$ cat src/rtl/seg_scan_driver.sv
// seg_scan_driver: double-buffered, blanked multiplex scanner for a 7-seg digit bank.
// Define SEG_LEADING_ZERO_BLANK_EN to hide digits above the highest non-zero code.
module seg_scan_driver #(
  parameter int NUM_DIGITS   = 8,
  parameter int SCAN_DIV     = 100000,
  parameter int BLANK_CYCLES = 1000
) (
  input  logic                    clk_input,
  input  logic                    rst,
  input  logic [4*NUM_DIGITS-1:0] digit_data,
  input  logic [NUM_DIGITS-1:0]   digit_en,
  input  logic [NUM_DIGITS-1:0]   dp,
  input  logic                    load,
  output logic [NUM_DIGITS-1:0]   Enable,
  output logic [7:0]              SevenSeg,
  output logic                    frame_done
);
  localparam int CW = $clog2(SCAN_DIV);
  localparam int IW = NUM_DIGITS > 1 ? $clog2(NUM_DIGITS) : 1;
  localparam int BW = 6 * NUM_DIGITS;
  typedef enum logic {S_BLANK, S_ON} state_t;
  state_t                r_state, w_state_nxt;
  logic [CW-1:0]         r_cnt, w_cnt_nxt;
  logic [IW-1:0]         r_idx, w_idx_nxt;
  logic                  w_last, w_wrap, r_pend_valid, r_frame_done;
  logic [BW-1:0]         r_act, r_pend, w_act_nxt, w_in;
  logic [4*NUM_DIGITS-1:0] w_act_data;
  logic [NUM_DIGITS-1:0] w_act_en, w_act_dp, w_vis, r_enable;
  logic [7:0]            r_seg;
  logic [3:0]            w_code;

  function automatic logic [6:0] dec(input logic [3:0] c);
    case (c)
      4'h0: dec = 7'h3F; 4'h1: dec = 7'h06; 4'h2: dec = 7'h5B; 4'h3: dec = 7'h4F;
      4'h4: dec = 7'h66; 4'h5: dec = 7'h6D; 4'h6: dec = 7'h7D; 4'h7: dec = 7'h27;
      4'h8: dec = 7'h7F; 4'h9: dec = 7'h6F; 4'hA: dec = 7'h77; 4'hB: dec = 7'h7C;
      4'hC: dec = 7'h39; 4'hD: dec = 7'h5E; 4'hE: dec = 7'h79; default: dec = 7'h71;
    endcase
  endfunction

  assign w_in = {digit_data, digit_en, dp};
  assign {w_act_data, w_act_en, w_act_dp} = r_act;

  always_comb begin
    w_last      = r_cnt == CW'(SCAN_DIV - 1);
    w_wrap      = w_last && r_idx == IW'(NUM_DIGITS - 1);
    w_cnt_nxt   = w_last ? '0 : r_cnt + 1'b1;
    w_idx_nxt   = w_wrap ? '0 : r_idx + IW'(w_last);
    w_state_nxt = w_cnt_nxt < CW'(BLANK_CYCLES) ? S_BLANK : S_ON;
    w_act_nxt   = !w_wrap ? r_act : load ? w_in : r_pend_valid ? r_pend : r_act;
    w_code      = w_act_data[r_idx*4 +: 4];
  end

`ifdef SEG_LEADING_ZERO_BLANK_EN
  logic [NUM_DIGITS-1:0] r_lz_mask;
  // Mask keeps digit 0 and every digit at or below the highest non-zero code.
  function automatic logic [NUM_DIGITS-1:0] lz_mask(input logic [BW-1:0] a);
    logic seen;
    seen    = 1'b0;
    lz_mask = NUM_DIGITS'(1);
    for (int i = NUM_DIGITS - 1; i > 0; i--) begin
      seen       = seen || a[2*NUM_DIGITS + 4*i +: 4] != 4'h0;
      lz_mask[i] = seen;
    end
  endfunction
  always_ff @(posedge clk_input) begin
    if (!rst)
      r_lz_mask <= NUM_DIGITS'(1);
    else if (w_wrap)
      r_lz_mask <= lz_mask(w_act_nxt);
  end
  assign w_vis = w_act_en & r_lz_mask;
`else
  assign w_vis = w_act_en;
`endif

  always_ff @(posedge clk_input) begin
    if (!rst) begin
      r_state      <= BLANK_CYCLES == 0 ? S_ON : S_BLANK;
      r_cnt        <= '0;
      r_idx        <= '0;
      r_act        <= '0;
      r_pend       <= '0;
      r_pend_valid <= 1'b0;
      r_frame_done <= 1'b0;
      r_enable     <= '0;
      r_seg        <= '0;
    end else begin
      r_state      <= w_state_nxt;
      r_cnt        <= w_cnt_nxt;
      r_idx        <= w_idx_nxt;
      r_act        <= w_act_nxt;
      r_pend       <= load ? w_in : r_pend;
      r_pend_valid <= !w_wrap && (r_pend_valid || load);
      r_frame_done <= w_wrap;
      r_enable     <= r_state == S_ON && w_vis[r_idx] ? NUM_DIGITS'(1) << r_idx : '0;
      r_seg        <= r_state == S_ON ? {w_act_dp[r_idx], dec(w_code)} : '0;
    end
  end

  assign Enable     = r_enable;
  assign SevenSeg   = r_seg;
  assign frame_done = r_frame_done;
endmodule

$ cat config.mk
export PLATFORM = asap7
export DESIGN_NAME = seg_scan_driver
export DESIGN_NICKNAME = d
export VERILOG_FILES = /design/src/rtl/seg_scan_driver.sv
export SDC_FILE = /design/constraint.sdc
export NUM_CORES = 1
export LEC_CHECK = 0
export ABC_CLOCK_PERIOD_IN_PS = 710
export BUFFER_PORTS_ARGS = -buffer_cell BUFx2_ASAP7_75t_R
export CAP_MARGIN = 20
export CORE_MARGIN = 1
export CORE_UTILIZATION = 55
export CORNER = WC
export DETAILED_ROUTE_END_ITERATION = 8
export PLACE_DENSITY = 0.83
export SYNTH_ARGS = -nofsm -noshare
export SYNTH_HDL_FRONTEND = slang
export SYNTH_SLANG_ARGS = --single-unit
$ cat constraint.sdc
# times in ps, capacitances in fF
create_clock -name clk_input -period 710 [get_ports clk_input]
set_clock_uncertainty 5 [all_clocks]
set_input_delay 71 -clock clk_input [delete_from_list [all_inputs] [get_ports clk_input]]
set_output_delay 71 -clock clk_input [all_outputs]
set_load 2 [all_outputs]
; Yosys cells after proc, flatten, opt, wreduce, memory -nomap -nowiden
; Memory sizes are Yosys's and may differ from the RTL's. A register that Yosys moved wholly into a read port is not among the register bits.
; Cells that the tools add are included.
; W data, S select, Z words.
[totals]
ff_bits = 135
romBits = 112
inputBits = 51
out_inout_bits = 17
elab_cells = 38
n_memories = 1
[op_classes]
add_sub_neg = 2
magnitude_cmp = 2
n_eq_ne = 2
n_shift = 2
n_mux = 8
bitwise = 1
reduce_logical = 11
[mem_list]
columns = name, depth, width, read_ports, rd_ports_with_merged_regs, write_ports, line
row1 = (no name shown), 16, 7, 1, 1, 0, 33  ; case (c)
[op_table]
columns = operator, n
row1 = $mux W48, 2
row2 = $shiftx A32 B6 Y4, 1
row3 = $add A17 B1 Y17 const B, 1
row4 = $eq A17 B17 Y1 const B, 1
row5 = $lt A17 B10 Y1 const B, 1
row6 = $mux W17, 1
row7 = $shl A1 B3 Y8 const A, 1
row8 = $bmux W1 S3, 2
row9 = $reduce_and A2 Y1, 3
row10 = $lt A3 B4 Y1 const B, 1
row11 = $add A3 B1 Y3, 1
row12 = $eq A3 B3 Y1 const B, 1
row13 = $logic_and A1 B1 Y1, 3
row14 = $mux W1, 3
row15 = $logic_not A1 Y1, 2
row16 = $reduce_bool A2 Y1, 1
row17 = $reduce_or A2 Y1, 1
row18 = $logic_or A1 B1 Y1, 1
row19 = $not A1 Y1, 1

; Logic depth before layout (Yosys ltp)
; Gate-level depths: netlist (run 1).
[logic_depth]
word_depth = 4
ltp_mapped = 10
ltp_nobuf = 6

==> results of run 1 <==
worst min-delay path, delay by kind of cell:
kind | cells | cell delay, ps
AO/OA/AOI/OAI | 1 | 35
buffers and inverters | 1 | 23
AND/OR/NAND/NOR | 1 | 27
layout make-up:
class                      count  area, um2
fill                         787       70.2
multi-input combinational    418       41.7
sequential                   135       39.4
timing repair buffer          89       6.60
clock buffer                  22       5.23
tap                           96       2.80
inverter                      53       2.36
clock inverter                10       1.08
flip-flops by register name, indices dropped and copies added, names as in the netlist:
| signal | flops |
|---|---|
| r_state | 1 |
| SevenSeg | 8 |
| frame_done | 1 |
| r_pend | 48 |
| r_cnt | 17 |
| Enable | 8 |
| r_pend_valid | 1 |
| r_act | 48 |
| r_idx | 3 |
worst max-delay path by stage:
stage	startpoint	endpoint	slack, ps
2_1_floorplan	r_cnt[0]$_SDFF_PP0_	r_act[35]$_SDFFE_PN0P_	70
3_3_place_gp	r_cnt[0]$_SDFF_PP0_	r_act[5]$_SDFFE_PN0P_	84
3_5_place_dp	r_cnt[0]$_SDFF_PP0_	r_act[1]$_SDFFE_PN0P_	66
4_1_cts	r_cnt[0]$_SDFF_PP0_	r_act[1]$_SDFFE_PN0P_	66
5_1_grt	r_cnt[0]$_SDFF_PP0_	r_act[1]$_SDFFE_PN0P_	45
6_report	r_cnt[0]$_SDFF_PP0_	r_act[1]$_SDFFE_PN0P_	61
layer usage:
layer,up-vias,track usage (%),wire length [um]
M4,57,3.07,108
M6,0,0,0
M7,-,0,0
M5,0,2.92,52
M1,2323,-,-
M2,2924,17.3,565
M3,264,15.1,689
synthesized netlist by cell type, drive strengths merged:
master	n	area (um2)
INV	53	2.32
AO33	1	0.146
BUF	99	11.3
AND5	4	0.467
OA211	74	8.63
AOI211	1	0.175
AND4	3	0.306
NOR2	1	0.0875
AO21	4	0.350
OR2	3	0.262
OR5	9	1.05
OR4	12	1.22
AO32	1	0.117
AND2	69	6.04
AND3	14	1.22
NAND2	130	11.4
XNOR2	5	0.802
OR3	17	1.49
AOI22	2	0.292
AO22	1	0.131
DFFHQN	135	39.4
OA21	50	5.10
OAI21	8	0.933
OA31	1	0.219
XOR2	4	0.642
NOR3	4	0.642
power breakdown:
group / internal (uW) / switching, uW / total [uW]
clock: 129 / 74.6 / 204
sequential: 182 / 2.28 / 185
combinational: 15.2 / 11.2 / 27.2
per-stage QoR:
stage	cell area, um2	utilization (%)	cells	hold WS (ps)
final	99.2	58.5	823	6.58
after global routing	99.2	58.5	823	-0.00833
after CTS	98.1	57.9	809	3.14
after detailed placement	91.8	54.2	777	95.8
after global placement	91.8	54.2	777	95.9
after floorplan	94.7	-	705	92.3
kinds of logic (layout without fill, tap and decap cells):
group                  Yosys count  after routing  synth area share (%)
AND/OR/NAND/NOR                266            266                  25.5
buffers and inverters          152            174                  14.4
AO/OA/AOI/OAI                  143            143                  17.0
flip-flops                     135            135                  41.6
XOR/XNOR                         9              9                  1.52
==> results, run 1 <==
- The maximum number of pins on one net before global-route repair is 65.
- The library cells used most frequently in the layout, excluding fill and tap cells, are DFFHQNx1_ASAP7_75t_R, NAND2x1_ASAP7_75t_R, BUFx2_ASAP7_75t_R.
- The cell type of the slowest stage on the worst timing path is DFFHQNx1_ASAP7_75t_R.
- STA classifies the critical path endpoint as a register.
- The worst-case clock buffer depth is 2.
- The critical path is of the register to register type.
- In this run, post-CTS hold repair placed 0 buffers.
- The setup slack of the critical path after layout is 60.8 ps.
- The number of global-route vias before repair is 5346.
- The number of buffer and inverter stages on the critical path is 1.
- The worst setup path is launched from a register.
- CTS saw 135 sinks.
- Port buffering added 67 buffers.
- The highest net fanout along the worst path is 32.
- The global-route wire length before repair is 2.37 mm.
- The path class of the tightest hold or removal check is primary input to register.
- The most common cell after layout, fill and taps aside is DFFHQNx1_ASAP7_75t_R.
- 68 I/O pins were placed.
- The static leakage is 1.32 uW.
- The wire length after detailed routing is 1.42 mm.
- The layout-stage area growth over the synthesis result is 4.74%.
- After clock tree synthesis, the setup repair step added 0 buffers.
- The most common cell type on the critical path is OR5x1_ASAP7_75t_R.
- The hold path endpoint is r_pend[33]$_SDFFE_PN0P_.
- Of the cells placed in the final design, the portion with a size suffix greater than 1 is 45.4%.
- The worst register-to-register path ends at r_act[1]$_SDFFE_PN0P_.
- The flip-flop and latch count after synthesis is 135.
- Measured along the x axis, the die boundary spans 15.1 um.
- The final max-slew violation count is 0.
- The clock transition at the registers of the reported paths is 23 ps.
- The first detailed-routing pass took 4 iterations.
- The family with the most delay on the worst path is simple AND/OR/NAND/NOR gates.
- After detailed routing, the number of remaining DRC violations is 0.
- The root buffer cell is BUFx4_ASAP7_75t_R.
- The insertion delay of the later-clocked pin in the worst-skew pair is 124 ps.
- The worst path required time is 804 ps.
- The ratio of final minimum period to clock period is 91.4%.
- The count of instances resized after the clock tree is built is 0.
- The max-capacitance violation count is 0.
- The total via count after detailed routing is 5568.
- The number of nets handed over by synthesis was 756.
- After synthesis, the mean cell area works out to 0.134 um2.
- The worst setup slack before clock tree synthesis is 66.1 ps.
- The effective utilization at floorplan is 55.9%.
- For the finished layout, the period the worst path requires is 649 ps.
- The core region is 169 um2.
- The H-tree depth is 4.
- In the final design database the tool counted 765 nets.
- The depth of the worst register-to-register path is 7.
- The worst-margin pin slew is 234 ps.
- The number of standard cells after synthesis is 705.
- The flow ran to the end, and the final reports show no timing, DRC or antenna violations.
- The average detailed-routed wire length per instance is 1.72 um.
- The count of cells along the worst hold path is 3.
- For the final routed database, the setup TNS stands at 0 ps.
- The startpoint identified for the worst hold timing path is digit_data[17].
- The areal power density over the cells is 4200 mW/mm2.
- The design draws 416 uW.
- TritonCTS built the clock tree.
- Setup repair after global routing left no endpoint under its margin.
- The first routing iteration left 167 violations.
- The floorplan die area is 229 um2.
- Data arrives at the worst endpoint at 744 ps.
- The hold violation total from the final report is 0.
- The post-detailed-placement half-perimeter wirelength is 972 um.
- From bottom edge to top edge, the die measures 15.1 um.
- Setup violations remaining at the end of the flow were counted as 0.
- For this run, the number of Yosys warnings is 1.
- The number of cells on the critical path is 7.
- The total congestion overflow is 0.
- Clock tree synthesis inserted a total of 17 buffers.
- Global routing used 7.84% of the available tracks across all layers.
- The signal on the critical path passes through OR5x1 -> OR5x1 -> OR4x1 -> OR5x1 -> BUFx2 -> NAND2x1 -> OA211x2.
- The worst pin sits at a relative slew slack of 26.7%.
- The number of routed nets with antenna violations is 0.
- The summed instance area of the synthesized netlist is 94.7 um2.
- The launching point of the worst reg2reg path is r_cnt[0]$_SDFF_PP0_.
- The number of antenna diodes in the final layout is 0.
- The portion of the post-synthesis area used by sequential elements is 41.6%.
- The floorplan has 48 rows.
- The largest incremental delay on the critical path is 101 ps.
- The final weighted congestion of routability-driven global placement is 0.573.
- Across all register-to-register paths, the minimum setup slack is 61 ps.
- The peak ir drop on the vdd network is 0.00157 V.
- Counting distinct cell types in the post-synthesis netlist gives 30.
- The vias per cell is 6.77.
- For this run, the top clock speed supported by timing is 1540 MHz.
(Power assumes the default switching activity.)
==> run 2: changes to the inputs <==
- CORE_UTILIZATION: 55 -> 30
- CTS_CLUSTER_DIAMETER: not set -> 15
- PLACE_DENSITY: 0.83 -> 0.55
==> results, run 2 (synthesized netlist as in run 1, its figures left out) <==
- The flow ran to the end, and the final reports show no timing, DRC or antenna violations.
- The chip height is 19.8 um.
- At the worst endpoint, the arrival time is 724 ps.
- The post-CTS setup-driven buffer insertion count is 0.
- The floorplan has 65 rows.
- The number of routed nets with antenna violations is 0.
- The final total power is 415 uW.
- Measured on the finished design, the core utilization comes to 32.3%.
- The worst path uses 88.8% of the clock period.
- The worst-margin pin slew is 267 ps.
- Setup repair after global routing left no endpoint under its margin.
- Leaving out fill and tap cells, the most frequent cells in the layout are DFFHQNx1_ASAP7_75t_R, NAND2x1_ASAP7_75t_R, BUFx2_ASAP7_75t_R.
- In this run the number of H-tree levels came out at 4.
- The static leakage is 1.32 uW.
- The iteration-0 DRC count of the detailed router is 126.
- The clock network fraction of total power is 48.7%.
- The areal power density over the cells is 4130 mW/mm2.
- After layout, the minimum clock period comes to 631 ps.
- The count of pins on the block boundary is 68.
- The highest net fanout along the worst path is 64.
- Counting along the longest clock path gives a buffer depth of 2.
- In this run the tightest slew margin relative to its limit is 16.4%.
- The residual DRC count is 0.
- Data on the critical path is required at its endpoint by 804 ps.
- 0 antenna diodes ended up in the layout.
- The region available for standard cell placement spans 311 um2.
- Compared with the post-synthesis result, the final layout area differs by 6.01%.
- The switching share of total power is 21.8%.
- In this run the critical register-to-register path is launched from r_cnt[0]$_SDFF_PP0_.
- Clock latency on the worst-skew pair, taken at its later pin, is 124 ps.
- Dividing the detail-routed wire length by the instance count gives 1.80 um.
- The post-detailed-placement half-perimeter wirelength is 1.05 mm.
- The area of the multi-input gates is 41.7 um2.
- In this run the register-to-register setup slack is 79 ps.
- The global-route wire length before repair is 2.53 mm.
- The depth of the worst register-to-register path is 7.
- For this design, the sink count on the clock tree is 135.
- The hold violation total from the final report is 0.
- The timing-limited maximum frequency is 1590 MHz.
- The number of fill cells in the layout is 1471.
- The number of global-route vias before repair came to 5151.
- The capture point of the worst path is r_act[43]$_SDFFE_PN0P_.
- The type of element capturing the critical path is a register.
- The placement-stage cell area is 92.9 um2.
- The clock transition at the registers of the reported paths is 23 ps.
- Summed over all layers, the global routing overflow is 0.
- The initial utilization of the core area, before any placement, comes to 30.5%.
- In the routed layout, each cell is associated on average with a via count of 6.40.
- Max-cap violations in this run came to 0.
- Detailed routing inserted a total of 5509 vias.
- The root buffer cell chosen for the clock tree is BUFx4_ASAP7_75t_R.
- The total of buffers placed on input and output ports is 67.
- The post-route setup TNS is 0 ps.
- Of the cells placed in the final design, the portion with a size suffix greater than 1 is 45.7%.
- TritonCTS built the clock tree.
- The endpoint identified for the worst register-to-register timing path is r_act[43]$_SDFFE_PN0P_.
- Global routing used 5.05% of the available tracks across all layers.
- Entering global routing, the biggest net connects 70 pins.
- The first TritonRoute pass finished after 4 iterations.
- The most common cell after layout, fill and taps aside is DFFHQNx1_ASAP7_75t_R.
- Summing all non-filler instances in the final layout gives an area of 100 um2.
- The power dissipated by switching net loads is 90.3 uW.
- At the end of the flow, the number of nets in the layout was 769.
- The die covers 391 um2.
- After detailed routing, the total wire length is 1.55 mm.
- The final weighted congestion of routability-driven global placement is 0.532.
- The register cell area after layout is 39.4 um2.
- The largest registers in the layout are r_act (48), r_pend (48), r_cnt (17).
- The part of the total power dissipated in sequential elements is 44.6%.
- Combinational logic is responsible for 6.7% of the overall power.
- The total internal power is 323 uW.
- The number of clock buffers inserted by TritonCTS is 17.
- The die is 19.8 um wide.
- The peak ir drop on the vdd network is 0.00156 V.
- The tightest min-delay check is of the primary input to register type.
- The category of the most critical setup path is register to register.
- The final max-slew violation count is 0.
- The kind of start point of the critical path is a register.
- After clock tree synthesis, the repair step resized 0 gates.
- In this run the worst setup path begins at r_cnt[0]$_SDFF_PP0_.
- Setup violations remaining at the end of the flow were counted as 0.
## run 2: cell count changes in the layout (fill, tap and decap cells not counted), sizes merged
cell	change
INV	-2
BUF	+6
## run 2: worst min-delay path by stage
stage | start | to | slack, ps | cells past startpoint
floorplan | r_act[13]$_SDFFE_PN0P_ | Enable[5]$_SDFF_PN0_ | 92 | 2
finish | dp[7] | r_pend[7]$_SDFFE_PN0P_ | 8 | 3
global placement | r_act[15]$_SDFFE_PN0P_ | Enable[7]$_SDFF_PN0_ | 98 | 2
CTS | digit_data[28] | r_pend[44]$_SDFFE_PN0P_ | 3 | 3
global route | digit_data[9] | r_pend[25]$_SDFFE_PN0P_ | 0.03 | 3
detailed placement | r_cnt[4]$_SDFF_PN0_ | r_cnt[4]$_SDFF_PN0_ | 97 | 2
## run 2: what timing repair did
| action | in CTS | in global routing |
|---|---|---|
| hold buffers | 0 | 17 |
| endpoints found under the setup margin | 0 | 0 |
| endpoints found under the hold margin | 0 | 17 |
## run 2: power by group through the flow
stage,sequential [uW],combinational (uW),clock (uW)
after floorplan,191,21.7,0
after global placement,191,26.6,0
after detailed placement,191,26.6,0
after CTS,185,26.8,205
after global routing,185,29.5,211
final,185,27.7,202
## run 2: cell type report
cell class / instances / share of cell area [%]
multi-input combinational: 418 / 41.6
sequential: 135 / 39.2
timing repair buffer: 93 / 6.90
clock buffer: 24 / 5.13
tap: 130 / 3.78
inverter: 53 / 2.35
clock inverter: 8 / 1.05
## run 2: worst max-delay path, cell delays in order, from the launching register on
cell,delay [ps]
DFFHQNx1_ASAP7_75t_R,101
OR5x1_ASAP7_75t_R,85
OR5x1_ASAP7_75t_R,72
OR4x1_ASAP7_75t_R,64
OR5x1_ASAP7_75t_R,78
BUFx5_ASAP7_75t_R,72
NAND2x1_ASAP7_75t_R,42
OA211x2_ASAP7_75t_R,46
## run 2: per-layer routing
layer / global-route usage (%) / wire length (um)
M7: 0 / 0
M6: 0 / 0
M5: 1.62 / 49
M3: 9.18 / 692
M4: 1.83 / 92
M2: 12.2 / 718
## run 2: stage by stage
stage,hold slack [ps],std cells,worst slack (ps)
after CTS,2.90,844,94.7
after global placement,97.9,812,102
after floorplan,92.3,705,70.4
final,7.97,861,79.3
after global routing,0.0342,861,65.2
after detailed placement,96.8,812,95.8
==> run 3: changes to the inputs <==
- BUFFER_PORTS_ARGS: -buffer_cell BUFx2_ASAP7_75t_R -> -buffer_cell BUFx4_ASAP7_75t_R
- GPL_TIMING_DRIVEN: not set -> 0
==> results, run 3 (synthesized netlist as in run 1, its figures left out) <==
- The run finished with clean final reports.
- Dividing the detail-routed wire length by the instance count gives 1.99 um.
- The library cell used most frequently in the layout, excluding fill and tap cells, is DFFHQNx1_ASAP7_75t_R.
- TritonCTS built the clock tree.
- Summed over all nets, the half-perimeter wirelength after detailed placement is 1.35 mm.
- The hold violation total from the final report is 0.
- The worst path required time is 810 ps.
- The total congestion overflow is 0.
- Across all layers, the routed design uses 5922 vias.
- The total of buffers placed on input and output ports is 66.
- After routing, the total negative slack on setup checks comes to 0 ps.
- The worst register-to-register path ends at r_act[45]$_SDFFE_PN0P_.
- The largest registers in the layout are r_act (48), r_pend (48), r_cnt (17).
- The highest layer touched by signal routing is M5.
- The final total power is 408 uW.
- The pre-antenna-repair detailed-routing pass consisted of 4 iterations.
- STA puts the critical path data arrival time at 780 ps.
- The final max-slew violation count is 0.
- The number of fill cells in the layout is 1513.
- The global-route wire length before repair is 2.91 mm.
- The floorplan core area is 311 um2.
- In this run the critical register-to-register path is launched from r_cnt[0]$_SDFF_PP0_.
- The final antenna diode count is 0.
- In this run the tightest slew margin relative to its limit is 55.3%.
- For this design, the slowest cell found on the critical path is DFFHQNx1_ASAP7_75t_R.
- The residual DRC count is 0.
- The wire length after detailed routing is 1.86 mm.
- The floorplan die area is 391 um2.
- The chip width is 19.8 um.
- The count of pins on the block boundary is 68.
- The number of global-route vias before repair came to 5741.
- The chip height is 19.8 um.
- The depth of the worst register-to-register path is 10.
- The longest clock path from root to sink contains 2 buffers.
- The layout-stage area growth over the synthesis result is 17.7%.
- Per report_power, the sequential group accounts for 45.3% of the total.
- The internal portion of the total power is 310 uW.
- Derived from the worst setup path, the maximum achievable clock frequency is 1470 MHz.
- The clock period could shrink to 681 ps.
- The library cells used most frequently in the layout, excluding fill and tap cells, are DFFHQNx1_ASAP7_75t_R, NAND2x1_ASAP7_75t_R, OA211x2_ASAP7_75t_R.
- The static leakage is 1.75 uW.
- The startpoint of the most critical hold path is digit_data[27].
- In the routed layout, each cell is associated on average with a via count of 6.35.
- The switching share of total power is 23.5%.
- STA classifies the critical path endpoint as a register.
- The max-capacitance violation count is 0.
- The capture point of the worst path is r_act[45]$_SDFFE_PN0P_.
- In this design, the critical path's most frequently occurring cell is OR5x1_ASAP7_75t_R.
- The highest net fanout along the worst path is 10.
- The final number of setup-violating endpoints is 0.
- At the pin with the least slew margin, the transition time is 143 ps.
- VDD sags by at most 0.00117 V.
- The setup check on the worst reg-to-reg path leaves a slack of 29 ps.
- The launching instance or port of the critical path is r_cnt[0]$_SDFF_PP0_.
- For this configuration, the core starts out at a cell density of 30.5%.
- The worst setup path is launched from a register.
- The critical path is of the register to register type.
- The count of hold buffers inserted by post-cts repair is 0.
- Counting buffers and inverters, the worst setup path is 10 cells deep.
- The later pin in the worst-skew pair is clocked with a latency of 125 ps.
- The count of instances resized after the clock tree is built is 0.
- The floorplan has 65 rows.
- In this design, the largest share of critical-path delay is due to simple AND/OR/NAND/NOR gates.
- Clock-pin slew was measured on the worst setup and hold paths at 25 ps.
- The number of clock buffers inserted by TritonCTS is 17.
- The path category of the worst min-delay check is primary input to register.
- The ratio of final minimum period to clock period is 95.8%.
- The largest incremental delay on the critical path is 102 ps.
- The maximum number of pins on one net before global-route repair is 17.
- The iteration-0 DRC count of the detailed router is 124.
- At the end of the flow, the number of nets in the layout was 841.
- Setup repair after global routing left no endpoint under its margin.
- The number of routed nets with antenna violations is 0.
- The power dissipated by switching net loads is 95.8 uW.
- The combinational fraction of design power is 7.5%.
- Traced cell by cell, the critical path runs through OR5x1 -> BUFx3 -> OR5x1 -> OR4x1 -> OR5x1 -> BUFx6f -> BUFx2 -> NAND2x1 -> OA211x2 -> BUFx6f.
- The root buffer cell is BUFx4_ASAP7_75t_R.
- For this run, the total global-route usage over all layers was measured as 6.01%.
- At the end of routability-driven placement, the weighted congestion stood at 0.543.
- The number of buffers and inverters on the critical path is 4.
- The length of routed wiring on M2 is 856 um.
- The layout cell share with drive strength beyond 1 is 50.3%.
- The post-CTS setup-driven buffer insertion count is 0.
- The areal power density over the cells is 3660 mW/mm2.
- The amount of wire on M3 after detailed routing is 857 um.
- The length of routed M4 wiring is 94 um.
- The clock network fraction of total power is 47.2%.
- The clock net sink count is 135.
- The H-tree depth is 4.
run 3: power groups by stage:
stage	combinational, uW	sequential, uW	clock [uW]
floorplan	21.7	191	0
global placement	30.9	191	0
detailed placement	30.9	191	0
CTS	31.1	185	195
global route	32.5	185	201
finish	30.6	185	192
run 3: cell type report:
cell class	count	area [um2]	area share (%)
Multi-Input combinational cell	418	41.7	37.4
Sequential cell	135	39.4	35.3
Buffer	99	11.3	10.1
Timing Repair Buffer	66	6.74	6.04
Clock buffer	20	4.36	3.91
Tap cell	130	3.79	3.40
Inverter	53	2.32	2.08
Clock inverter	12	1.88	1.69
run 3: worst min-delay path by stage:
stage	to	slack [ps]	cells after the start
2_1_floorplan	Enable[5]$_SDFF_PN0_	92	2
3_3_place_gp	Enable[3]$_SDFF_PP0_	94	2
3_5_place_dp	Enable[3]$_SDFF_PP0_	96	2
4_1_cts	r_pend[41]$_SDFFE_PN0P_	15	3
5_1_grt	r_pend[14]$_SDFFE_PN0P_	8	3
6_report	r_pend[43]$_SDFFE_PN0P_	17	3
run 3: worst reg2reg max path, stage by stage (launching register included):
cell and delay [ps]:
DFFHQNx1_ASAP7_75t_R 102, OR5x1_ASAP7_75t_R 80, BUFx3_ASAP7_75t_R 42, OR5x1_ASAP7_75t_R 72, OR4x1_ASAP7_75t_R 94, OR5x1_ASAP7_75t_R 86
BUFx6f_ASAP7_75t_R 37, BUFx2_ASAP7_75t_R 51, NAND2x1_ASAP7_75t_R 26, OA211x2_ASAP7_75t_R 43, BUFx6f_ASAP7_75t_R 23
run 3: metal layers:
metal	track usage, %	up-vias
M7	0	-
M3	11.4	213
M6	0	0
M1	-	2475
M2	14.5	3183
M4	1.88	51
M5	1.53	0
run 3: through the flow:
stage	utilization, %	worst slack (ps)	std cells	cell area, um2	hold WS, ps
floorplan	-	70.4	705	94.7	92.3
detailed placement	33.8	33.0	901	105	95.8
finish	35.8	29.5	933	111	16.8
global placement	33.8	31.2	901	105	94.3
global route	35.8	12.8	933	111	8.28
CTS	35.8	31.2	933	111	15.0
